==> config.mk <==
export PLATFORM = ihp-sg13g2
export DESIGN_NAME = status_register
export DESIGN_NICKNAME = d
export VERILOG_FILES = /design/src/rtl/status_register.sv
export SDC_FILE = /design/constraint.sdc
export NUM_CORES = 1
export LEC_CHECK = 0
export BUFFER_PORTS_ARGS = -buffer_cell sg13g2_buf_2
export CORE_AREA = 20 20 83 86
export DETAILED_ROUTE_END_ITERATION = 8
export DIE_AREA = 0 0 103 106
export HOLD_SLACK_MARGIN = 0.05
export SLEW_MARGIN = 20
export SYNTH_ARGS = -nofsm -noshare
export SYNTH_HDL_FRONTEND = slang
export SYNTH_SLANG_ARGS = --single-unit
==> constraint.sdc <==
create_clock -name clk -period 0.87 [get_ports clk]
set_clock_uncertainty 0.2 [all_clocks]
set_input_delay 0.0435 -clock clk [delete_from_list [all_inputs] [get_ports clk]]
set_output_delay 0.0435 -clock clk [all_outputs]
set_load 0.02 [all_outputs]
==> src/rtl/status_register.sv <==
// status_register: processor status byte (N V 1 B D I Z C) with NMI edge / IRQ level request logic.
// Build option STATUS_SYNC_EN inserts two-flop synchronizers on nmi_n and irq_n.
module status_register (
  input  logic       clk,
  input  logic       rst_n,
  input  logic [7:0] flags_out,
  input  logic [7:0] flags_ena,
  input  logic       pl_load,
  input  logic [7:0] pl_data,
  input  logic       brk_push,
  input  logic       nmi_n,
  input  logic       irq_n,
  input  logic       instr_done,
  input  logic       int_ack,
  output logic [7:0] flags_in,
  output logic [7:0] push_data,
  output logic       int_req,
  output logic       int_vec_sel
);

  typedef enum logic {IDLE = 1'b0, REQ = 1'b1} state_e;

  localparam logic [7:0] P_RESET = 8'h34;
  localparam logic [7:0] P_WMASK = 8'hCF;
  localparam logic [7:0] P_ONES  = 8'h30;

  state_e     state_q, state_d;
  logic [7:0] p_q, p_d;
  logic [7:0] p_upd;
  logic       nmi_q, nmi_d;
  logic       nmi_pend_q, nmi_pend_d;
  logic       int_vec_sel_q, int_vec_sel_d;
  logic       nmi_s, irq_s;
  logic       nmi_edge, irq_active, ack_ok;

`ifdef STATUS_SYNC_EN
  logic [1:0] nmi_sync_q, nmi_sync_d;
  logic [1:0] irq_sync_q, irq_sync_d;

  always_comb begin
    nmi_sync_d = {nmi_sync_q[0], nmi_n};
    irq_sync_d = {irq_sync_q[0], irq_n};
  end

  // Synchronizers idle high so a reset never fabricates an NMI edge or IRQ.
  always_ff @(posedge clk or negedge rst_n) begin
    if (!rst_n) begin
      nmi_sync_q <= 2'b11;
      irq_sync_q <= 2'b11;
    end else begin
      nmi_sync_q <= nmi_sync_d;
      irq_sync_q <= irq_sync_d;
    end
  end

  assign nmi_s = nmi_sync_q[1];
  assign irq_s = irq_sync_q[1];
`else
  assign nmi_s = nmi_n;
  assign irq_s = irq_n;
`endif

  always_comb begin
    ack_ok     = (state_q == REQ) & int_ack;
    nmi_edge   = nmi_q & ~nmi_s;
    irq_active = ~irq_s & ~p_q[2];

    p_upd = pl_load ? pl_data : ((p_q & ~flags_ena) | (flags_out & flags_ena));
    p_d   = (p_upd & P_WMASK) | P_ONES;
    // Interrupt entry sets I and clears D regardless of any concurrent write.
    if (ack_ok) begin
      p_d[2] = 1'b1;
      p_d[3] = 1'b0;
    end

    nmi_d      = nmi_s;
    nmi_pend_d = nmi_pend_q;
    if (nmi_edge)
      nmi_pend_d = 1'b1;
    else if (ack_ok & int_vec_sel_q)
      nmi_pend_d = 1'b0;

    state_d       = state_q;
    int_vec_sel_d = int_vec_sel_q;
    case (state_q)
      IDLE: begin
        if (instr_done & (nmi_pend_q | irq_active)) begin
          state_d       = REQ;
          int_vec_sel_d = nmi_pend_q;
        end
      end
      REQ: begin
        if (int_ack)
          state_d = IDLE;
      end
      default: state_d = IDLE;
    endcase
  end

  always_ff @(posedge clk or negedge rst_n) begin
    if (!rst_n) begin
      state_q       <= IDLE;
      p_q           <= P_RESET;
      nmi_q         <= 1'b1;
      nmi_pend_q    <= 1'b0;
      int_vec_sel_q <= 1'b0;
    end else begin
      state_q       <= state_d;
      p_q           <= p_d;
      nmi_q         <= nmi_d;
      nmi_pend_q    <= nmi_pend_d;
      int_vec_sel_q <= int_vec_sel_d;
    end
  end

  assign flags_in    = p_q;
  assign push_data   = {p_q[7], p_q[6], 1'b1, brk_push, p_q[3:0]};
  assign int_req     = (state_q == REQ);
  assign int_vec_sel = int_vec_sel_q;

endmodule

==> impl_metrics.csv, run 1 <==
group,metric,value,unit
route,wl,2680,um
floorplanning,io_pins,50,
clock_tree,cts_made_buffers,3,
critical_path,start_kind,"input pin",
route,avgViaCountPerCell,4.71,
critical_path,crit_fanout,3,
route,wl_metal3,1200,um
synthesis,yosys_most_used_dff,"dfrbpq_1",
route,num_vias,513,
critical_path,arrival,690,ps
finish,antenna_cells,0,
route,drtPass1Iterations,2,
synthesis,yosysTopAreaCellShare,53.4,%
clock_tree,cts_hold_buffers,17,
floorplanning,die_width,103,um
floorplanning,core,3770,um2
pwr,p_int,978,uW
grt,grt.total_usage,3.56,%
outcome,failed_checks,"hold timing",
critical_path,reg2reg_depth,3,
route,drtAntennaViolNets,0,
flow_run,maxCapViolations,0,
pwr,p_sw,313,uW
synthesis,ys_seq_elements,10,
pwr,pwr-share-seq,60.3,%
critical_path,critical_path_required,720,ps
pwr,power.static_leakage,0.153,uW
floorplanning,dieArea,10900,um2
floorplanning,die_h,106,um
finish,instances_no_fill,109,
timing,fmax,1.18,GHz
route,wl_metal4,0,um
clock_tree,cts.reportedPaths.clkPinSlew,60,ps
synthesis,synth_warnings,1,
finish,nets,143,
clock_tree,htreeDepth,1,
placed_design,dp_hpwl,2120,um
synthesis,syn_area_per_cell,15.6,um2
finish,layout-drive-gt1-share,40.4,%
pwr,pwr-share-clk,12.5,%
synthesis,synth_area,918,um2
synthesis,ys_top_cells_by_count,"buf_1, dfrbpq_1, o21ai_1, a21oi_1, nand2_1",
timing,period_needed,847,ps
outcome,status,"finished, violations left",
timing,drv_slew,0,
critical_path,crit_path_end_kind,"flop",
pwr,ir_drop,9320,uV
placed_design,port_buffers,38,
placed_design,dp.cells,90,
clock_tree,clk_path_buf_depth,2,
floorplanning,rows,16,
timing,rsz0062_at_grt,"true",
pwr,swShare,24.2,%
route,drt-metal2-wl,1480,um
timing,period_share,97.3,%
grt,grt_max_degree,8,
grt,antenna_found_initial,0,
grt,grt_pass1_wl,4080,um
synthesis,yosys-top-cells-area,"dfrbpq_1, buf_1, o21ai_1",
route,wire_per_inst,24.6,um
synthesis,synthDistinctLibCells,15,
timing,finalHoldViolCount,7,
floorplanning,start_util,24.3,%
timing,max_slew_margin,95.5,%
timing,finalSetupViolations,0,
grt,grt-ovfl-total,0,
critical_path,worstSetupPathType,"input pin to flop",
grt,grt_pass1_vias,559,
route,drc,0,
pwr,p_comb_share,27.2,%
clock_tree,cts_tree,"built",
route,top_layer_used,"Metal3",
timing,drv_fanout,0,
min_path,min_path_cells,2,
synthesis,ys_seq_area_share,53.4,%
min_path,hp-class,"input pin to flop",
synthesis,synth_top_area_cell,"dfrbpq_1",
critical_path,worstSetupStartpoint,"instr_done",
placed_design,gp_congestion,0.553,
route,drt_iter0_drc,40,
pwr,p_total,1290,uW
synthesis,syn_inst,59,
clock_tree,cts.sinks,10,
timing,hold_slack,-112,ps
finish,syn2layout_area_growth,64.0,%
pwr,p_per_area,858,nW/um2
clock_tree,cts_root_buffer,"buf_2",
min_path,worstHoldStart,"pl_load",
finish,utilization,39.9,%
floorplanning,tap_cells,0,
finish,fill_cells,244,
clock_tree,clock_latency,160,ps
timing,worst_pin_slew,112,ps
critical_path,r2r-start,"int_req$_DFF_PN0_",
timing,final.setup.tns,0,ps
-- stage by stage --
step | setup slack (ps) | area (um2)
floorplan | 47.4 | 933
global placement | 83.3 | 1210
detailed placement | 30.3 | 1210
CTS | 17.1 | 1510
global route | -0.617 | 1510
finish | 23.2 | 1510
-- power by group through the flow --
| stage | sequential (uW) | clock [uW] | combinational, uW |
|---|---|---|---|
| 2_1_floorplan | 807 | 0 | 144 |
| 3_3_place_gp | 777 | 0 | 300 |
| 3_5_place_dp | 785 | 0 | 306 |
| 4_1_cts | 776 | 169 | 355 |
| 5_1_grt | 787 | 188 | 384 |
| 6_report | 779 | 161 | 352 |
-- logic make-up after synthesis --
group / count (synthesis) / synth area share [%]
flops: 10 / 53.4
other cells: 1 / 0.791
mux: 1 / 1.98
simple gates: 17 / 16.2
buf+inv: 14 / 11.3
compound gates: 16 / 16.4
-- path summary, 6_finish.rpt --
path / endpoint / slack [ps]
worst max-delay path: int_req$_DFF_PN0_ / 20
worst min-delay path: flags_in[2]$_DFF_PN1_ / -110
worst max register to register: int_req$_DFF_PN0_ / 50
worst min register to register: nmi_pend_q$_DFFE_PN0P_ / 60
max in group asynchronous: int_vec_sel$_DFFE_PN0P_ / 40
min in group asynchronous: flags_in[6]$_DFF_PN0_ / 270
-- flip-flops by register name (all words and copies together), names as in the netlist --
name / cells
nmi_q: 1
flags_in: 6
int_vec_sel: 1
nmi_pend_q: 1
int_req: 1
-- critical path, cell delays in order --
cell,delay [ps]
dlygate4sd3_1,350
buf_2,80
nand2b_2,60
a21oi_1,80
nand2b_1,80
-- cell usage in the layout (no fill, tap or decap) --
master,count
nand2_1,6
buf_2,42
nand3_1,1
dlygate4sd3_1,17
dfrbpq_1,9
tiehi,3
or2_1,1
mux2_1,1
o21ai_1,8
nor2b_1,4
nand2b_1,4
a221oi_1,1
nand2b_2,1
inv_1,3
a21oi_1,7
dfrbpq_2,1
-- layer usage --
metal | track usage, % | vias to the layer above
Metal5 | 0 | -
Metal4 | 0 | 0
Metal3 | 5.53 | 0
Metal2 | 9.29 | 223
Metal1 | - | 290
-- cell type report --
cell class / instances / area, um2 / share of cell area [%]
Multi-Input combinational cell: 34 / 318 / 21.1
Timing Repair Buffer: 56 / 631 / 41.9
Tie cell: 3 / 21.8 / 1.45
Clock buffer: 3 / 27.2 / 1.81
Inverter: 3 / 16.3 / 1.08
Sequential cell: 10 / 492 / 32.7
-- repair_timing --
action / CTS / global route
endpoints found under the hold margin: 16 / 8
setup buffers: 0 / 0
resized for setup: 0 / 1
endpoints found under the setup margin: 0 / 3
Note: power is estimated with default switching activity, not from simulation.
==> run 2: changes to the inputs <==
--- a/config.mk
+++ b/config.mk
@@ -6,10 +6,14 @@
 export NUM_CORES = 1
 export LEC_CHECK = 0
 export BUFFER_PORTS_ARGS = -buffer_cell sg13g2_buf_2
-export CORE_AREA = 20 20 83 86
+export CELL_PAD_IN_SITES_DETAIL_PLACEMENT = 0
+export CELL_PAD_IN_SITES_GLOBAL_PLACEMENT = 2
+export CORE_MARGIN = 20
+export CORE_UTILIZATION = 20
+export CTS_CLUSTER_SIZE = 5
 export DETAILED_ROUTE_END_ITERATION = 8
-export DIE_AREA = 0 0 103 106
 export HOLD_SLACK_MARGIN = 0.05
+export PLACE_DENSITY_LB_ADDON = 0.1
 export SLEW_MARGIN = 20
 export SYNTH_ARGS = -nofsm -noshare
 export SYNTH_HDL_FRONTEND = slang
==> impl_metrics.csv, run 2 (synthesis gave the netlist of run 1 again) <==
group,metric,value,unit
outcome,status,"finished, violations left",
outcome,failed_checks,"hold timing",
critical_path,crit_path_cell_trace,"dlygate4sd3_1, buf_2, nand2_1, a21oi_1, a221oi_1",
timing,hold_slack,-102,ps
placed_design,dp.cells,92,
finish,layout-drive-gt1-share,38.1,%
pwr,p_comb_share,28.0,%
floorplanning,die_width,108,um
timing,fmax,1.17,GHz
clock_tree,clock_latency,160,ps
clock_tree,cts_hold_buffers,18,
clock_tree,clk_path_buf_depth,2,
floorplanning,rows,17,
pwr,swShare,24.0,%
grt,antenna_found_initial,0,
critical_path,critical_path_required,690,ps
floorplanning,start_util,21.3,%
route,drt_iter0_drc,7,
grt,grt_pass1_wl,3700,um
pwr,p_total,1290,uW
timing,worst_pin_slew,119,ps
critical_path,cpPeakStageDelay,370,ps
route,avgViaCountPerCell,4.54,
critical_path,path_buf_inv,2,
finish,syn2layout_area_growth,68.0,%
route,drtPass1Iterations,2,
grt,grt.total_usage,3.15,%
route,wl,2650,um
min_path,hp-class,"input pin to flop",
pwr,power.static_leakage,0.182,uW
route,num_vias,513,
clock_tree,cts.reportedPaths.clkPinSlew,60,ps
timing,finalSetupViolations,0,
pwr,p_int,983,uW
timing,drv_fanout,0,
timing,period_share,98.0,%
finish,instances_no_fill,113,
timing,final.setup.tns,0,ps
floorplanning,dieArea,11600,um2
floorplanning,core,4320,um2
clock_tree,cts_root_buffer,"buf_2",
timing,rsz0062_at_grt,"false",
grt,grt-ovfl-total,0,
timing,period_needed,853,ps
pwr,pwr-share-clk,12.8,%
route,drc,0,
pwr,p_per_area,839,nW/um2
flow_run,maxCapViolations,0,
route,drtAntennaViolNets,0,
pwr,p_sw,310,uW
floorplanning,tap_cells,0,
grt,grt_pass1_vias,557,
pwr,ir_drop,5550,uV
critical_path,worstSetupPathType,"input pin to flop",
critical_path,start_kind,"input pin",
placed_design,dp_hpwl,2130,um
floorplanning,die_h,108,um
critical_path,crit_path_end_kind,"flop",
floorplanning,io_pins,50,
route,wire_per_inst,23.4,um
grt,grt_max_degree,9,
finish,final_cell_mix,"buf_2, dlygate4sd3_1, dfrbpq_1",
timing,max_slew_margin,95.3,%
clock_tree,htreeDepth,1,
clock_tree,cts.sinks,10,
placed_design,gp_congestion,0.534,
finish,nets,147,
finish,fill_cells,300,
pwr,pwr-share-seq,59.3,%
placed_design,port_buffers,38,
clock_tree,cts_tree,"built",
critical_path,crit_slowest_cell,"dlygate4sd3_1",
clock_tree,cts_setup_buffers,0,
timing,drv_slew,0,
finish,largest_reg_flops,6,
critical_path,arrival,680,ps
finish,layout_commonest_cell,"buf_2",
finish,antenna_cells,0,
clock_tree,cts_resized,0,
critical_path,path_delay_family,"buffers and inverters",
timing,finalHoldViolCount,6,
critical_path,crit_fanout,1,
clock_tree,cts_made_buffers,3,
run 2: final cells by class:
| type | count | area, um2 | area share, % |
|---|---|---|---|
| clock buffer | 3 | 27.2 | 1.76 |
| inverter | 3 | 16.3 | 1.06 |
| sequential | 10 | 490 | 31.8 |
| tie | 3 | 21.8 | 1.41 |
| multi-input combinational | 34 | 318 | 20.6 |
| timing repair buffer | 60 | 670 | 43.4 |
run 2: per-layer routing:
metal	wire length (um)	GRT usage, %	vias to the layer above
Metal3	1130	4.57	0
Metal5	0	0	-
Metal1	-	-	300
Metal2	1520	8.53	213
Metal4	0	0	0
run 2: path summary, 6_finish.rpt:
path | start | endpoint | slack [ps] | cells after the start
min | pl_load | flags_in[1]$_DFF_PN0_ | -100 | 2
min reg2reg | nmi_q$_DFF_PN1_ | nmi_pend_q$_DFFE_PN0P_ | 70 | 1
max | flags_out[2] | flags_in[2]$_DFF_PN1_ | 20 | 5
max reg2reg | int_req$_DFF_PN0_ | int_vec_sel$_DFFE_PN0P_ | 70 | 3
min in group asynchronous | rst_n | int_vec_sel$_DFFE_PN0P_ | 290 | 2
max in group asynchronous | rst_n | nmi_pend_q$_DFFE_PN0P_ | 40 | 3
run 2: power groups by stage:
stage / registers, uW / clock network (uW) / logic, uW
after detailed placement: 779 / 0 / 315
after floorplan: 807 / 0 / 144
after global placement: 781 / 0 / 317
final: 767 / 165 / 362
after global routing: 776 / 196 / 395
after CTS: 768 / 179 / 367
run 2: stage by stage:
| step | hold WS [ps] | area (um2) | util, % | worst slack [ps] |
|---|---|---|---|---|
| floorplan | -106 | 933 | - | 47.4 |
| global placement | -113 | 1220 | 28.3 | 46.9 |
| detailed placement | -113 | 1220 | 28.3 | 76.2 |
| CTS | -105 | 1540 | 35.7 | 25.9 |
| global route | -99.5 | 1540 | 35.7 | 4.12 |
| finish | -102 | 1540 | 35.7 | 17.3 |
==> run 3: changes to the inputs <==
--- a/config.mk
+++ b/config.mk
@@ -14,7 +14,9 @@
 export DETAILED_ROUTE_END_ITERATION = 8
 export HOLD_SLACK_MARGIN = 0.05
 export PLACE_DENSITY_LB_ADDON = 0.1
-export SLEW_MARGIN = 20
+export REMOVE_ABC_BUFFERS = 1
+export SKIP_LAST_GASP = 1
+export SLEW_MARGIN = 25
 export SYNTH_ARGS = -nofsm -noshare
 export SYNTH_HDL_FRONTEND = slang
 export SYNTH_SLANG_ARGS = --single-unit
==> impl_metrics.csv, run 3 (synthesis gave the netlist of run 1 again) <==
group,metric,value,unit
floorplanning,rows,17,
clock_tree,cts.reportedPaths.clkPinSlew,60,ps
pwr,p_comb_share,28.8,%
min_path,hp-class,"input pin to flop",
critical_path,crit_fanout,2,
outcome,failed_checks,"hold timing, setup timing",
floorplanning,tap_cells,0,
pwr,ir_drop,4200,uV
timing,hold_slack,-113,ps
finish,syn2layout_area_growth,67.8,%
route,wl,2720,um
pwr,p_int,986,uW
timing,worst_pin_slew,113,ps
placed_design,gp_congestion,0.475,
grt,grt_pass1_vias,586,
timing,drv_fanout,0,
timing,setup_ws,-10.9,ps
grt,grt.total_usage,3.28,%
route,avgViaCountPerCell,4.55,
floorplanning,die_h,108,um
grt,antenna_found_initial,0,
critical_path,crit_path_cell_trace,"dlygate4sd3_1, buf_2, or2_1, a21oi_2, a221oi_1",
route,num_vias,510,
pwr,power.static_leakage,0.184,uW
timing,period_needed,881,ps
floorplanning,io_pins,50,
critical_path,cpPeakStageDelay,360,ps
clock_tree,cts.sinks,10,
placed_design,port_buffers,38,
floorplanning,dieArea,11600,um2
pwr,pwr-share-clk,12.4,%
finish,antenna_cells,0,
finish,layout_commonest_cell,"buf_2",
floorplanning,die_width,108,um
floorplanning,start_util,21.3,%
clock_tree,clk_path_buf_depth,2,
clock_tree,htreeDepth,1,
flow_run,maxCapViolations,0,
floorplanning,core,4320,um2
pwr,swShare,24.0,%
critical_path,start_kind,"input pin",
placed_design,dp.cells,93,
route,drtPass1Iterations,3,
timing,finalHoldViolCount,8,
route,drc,0,
critical_path,worstSetupPathType,"input pin to flop",
route,wire_per_inst,24.2,um
finish,final_cell_mix,"buf_2, dlygate4sd3_1, dfrbpq_1",
clock_tree,cts_made_buffers,3,
timing,rsz0062_at_grt,"true",
finish,instances_no_fill,112,
pwr,pwr-share-seq,58.9,%
pwr,p_sw,311,uW
critical_path,arrival,710,ps
critical_path,crit_slowest_cell,"dlygate4sd3_1",
finish,largest_reg_flops,6,
finish,layout-drive-gt1-share,41.1,%
route,drtAntennaViolNets,0,
critical_path,crit_path_end_kind,"flop",
outcome,status,"finished, violations left",
timing,max_slew_margin,95.5,%
timing,fmax,1.14,GHz
grt,grt-ovfl-total,0,
grt,grt_max_degree,9,
clock_tree,cts_root_buffer,"buf_2",
clock_tree,cts_tree,"built",
timing,finalSetupViolations,1,
clock_tree,clock_latency,160,ps
grt,grt_pass1_wl,3890,um
finish,nets,146,
timing,period_share,101,%
placed_design,dp_hpwl,2110,um
timing,drv_slew,0,
critical_path,critical_path_required,700,ps
pwr,p_per_area,842,nW/um2
route,drt_iter0_drc,6,
-- run 3: changes by cell type in the layout (fill, tap and decap cells not counted) --
| cell | delta |
|---|---|
| a21oi_1 | -2 |
| a21oi_2 | +2 |
| dlygate4sd3_1 | -1 |
| nor2b_1 | -1 |
| nor2b_2 | +1 |
-- run 3: path summary, 6_finish.rpt --
check | from | endpoint | slack, ps | cells past startpoint
worst max-delay path | flags_ena[2] | flags_in[2]$_DFF_PN1_ | -10 | 5
worst min-delay path | pl_load | flags_in[1]$_DFF_PN0_ | -110 | 2
worst max register to register | flags_in[2]$_DFF_PN1_ | flags_in[2]$_DFF_PN1_ | 80 | 3
worst min register to register | nmi_q$_DFF_PN1_ | nmi_pend_q$_DFFE_PN0P_ | 60 | 1
max in group asynchronous | rst_n | flags_in[6]$_DFF_PN0_ | 30 | 3
min in group asynchronous | rst_n | int_vec_sel$_DFFE_PN0P_ | 260 | 2
-- run 3: layout make-up --
cell class / instances / area, um2
flip-flops and latches: 10 / 490
tie cells: 3 / 21.8
fillers: 290 / 2780
multi-input cells: 34 / 332
clock buffers: 3 / 27.2
inverters: 3 / 16.3
repair buffers: 59 / 653
-- run 3: power by group through the flow --
stage / clock network [uW] / logic (uW) / registers [uW]
finish: 160 / 373 / 764
global route: 184 / 411 / 773
CTS: 166 / 365 / 765
detailed placement: 0 / 321 / 774
global placement: 0 / 325 / 775
floorplan: 0 / 106 / 823
-- run 3: worst max-delay path: cells and delay by family --
kind                   cells  cell delay, ps
buffers and inverters      2             440
AO/OA/AOI/OAI              2             120
AND/OR/NAND/NOR            1             110
-- run 3: stage by stage --
stage	total power [uW]	setup WS (ps)	util (%)	setup TNS, ps	area (um2)
2_1_floorplan	928	28.5	-	0	846
3_3_place_gp	1100	97.1	28.4	0	1230
3_5_place_dp	1090	106	28.4	0	1230
4_1_cts	1300	11.0	34.7	0	1500
5_1_grt	1370	-19.3	35.7	-20.9	1540
6_report	1300	-10.9	35.7	-10.9	1540
-- run 3: routing by layer --
metal	up-vias	track usage (%)	wire (um)
Metal5	-	0	0
Metal4	0	0	0
Metal3	0	5.21	1090
Metal2	215	8.28	1630
Metal1	295	-	-
-- run 3: what timing repair did --
item	CTS	global route
setup endpoints to repair	0	3
endpoints found under the hold margin	19	8
setup buffers	0	0
resized for setup	0	4
hold buffers	15	2
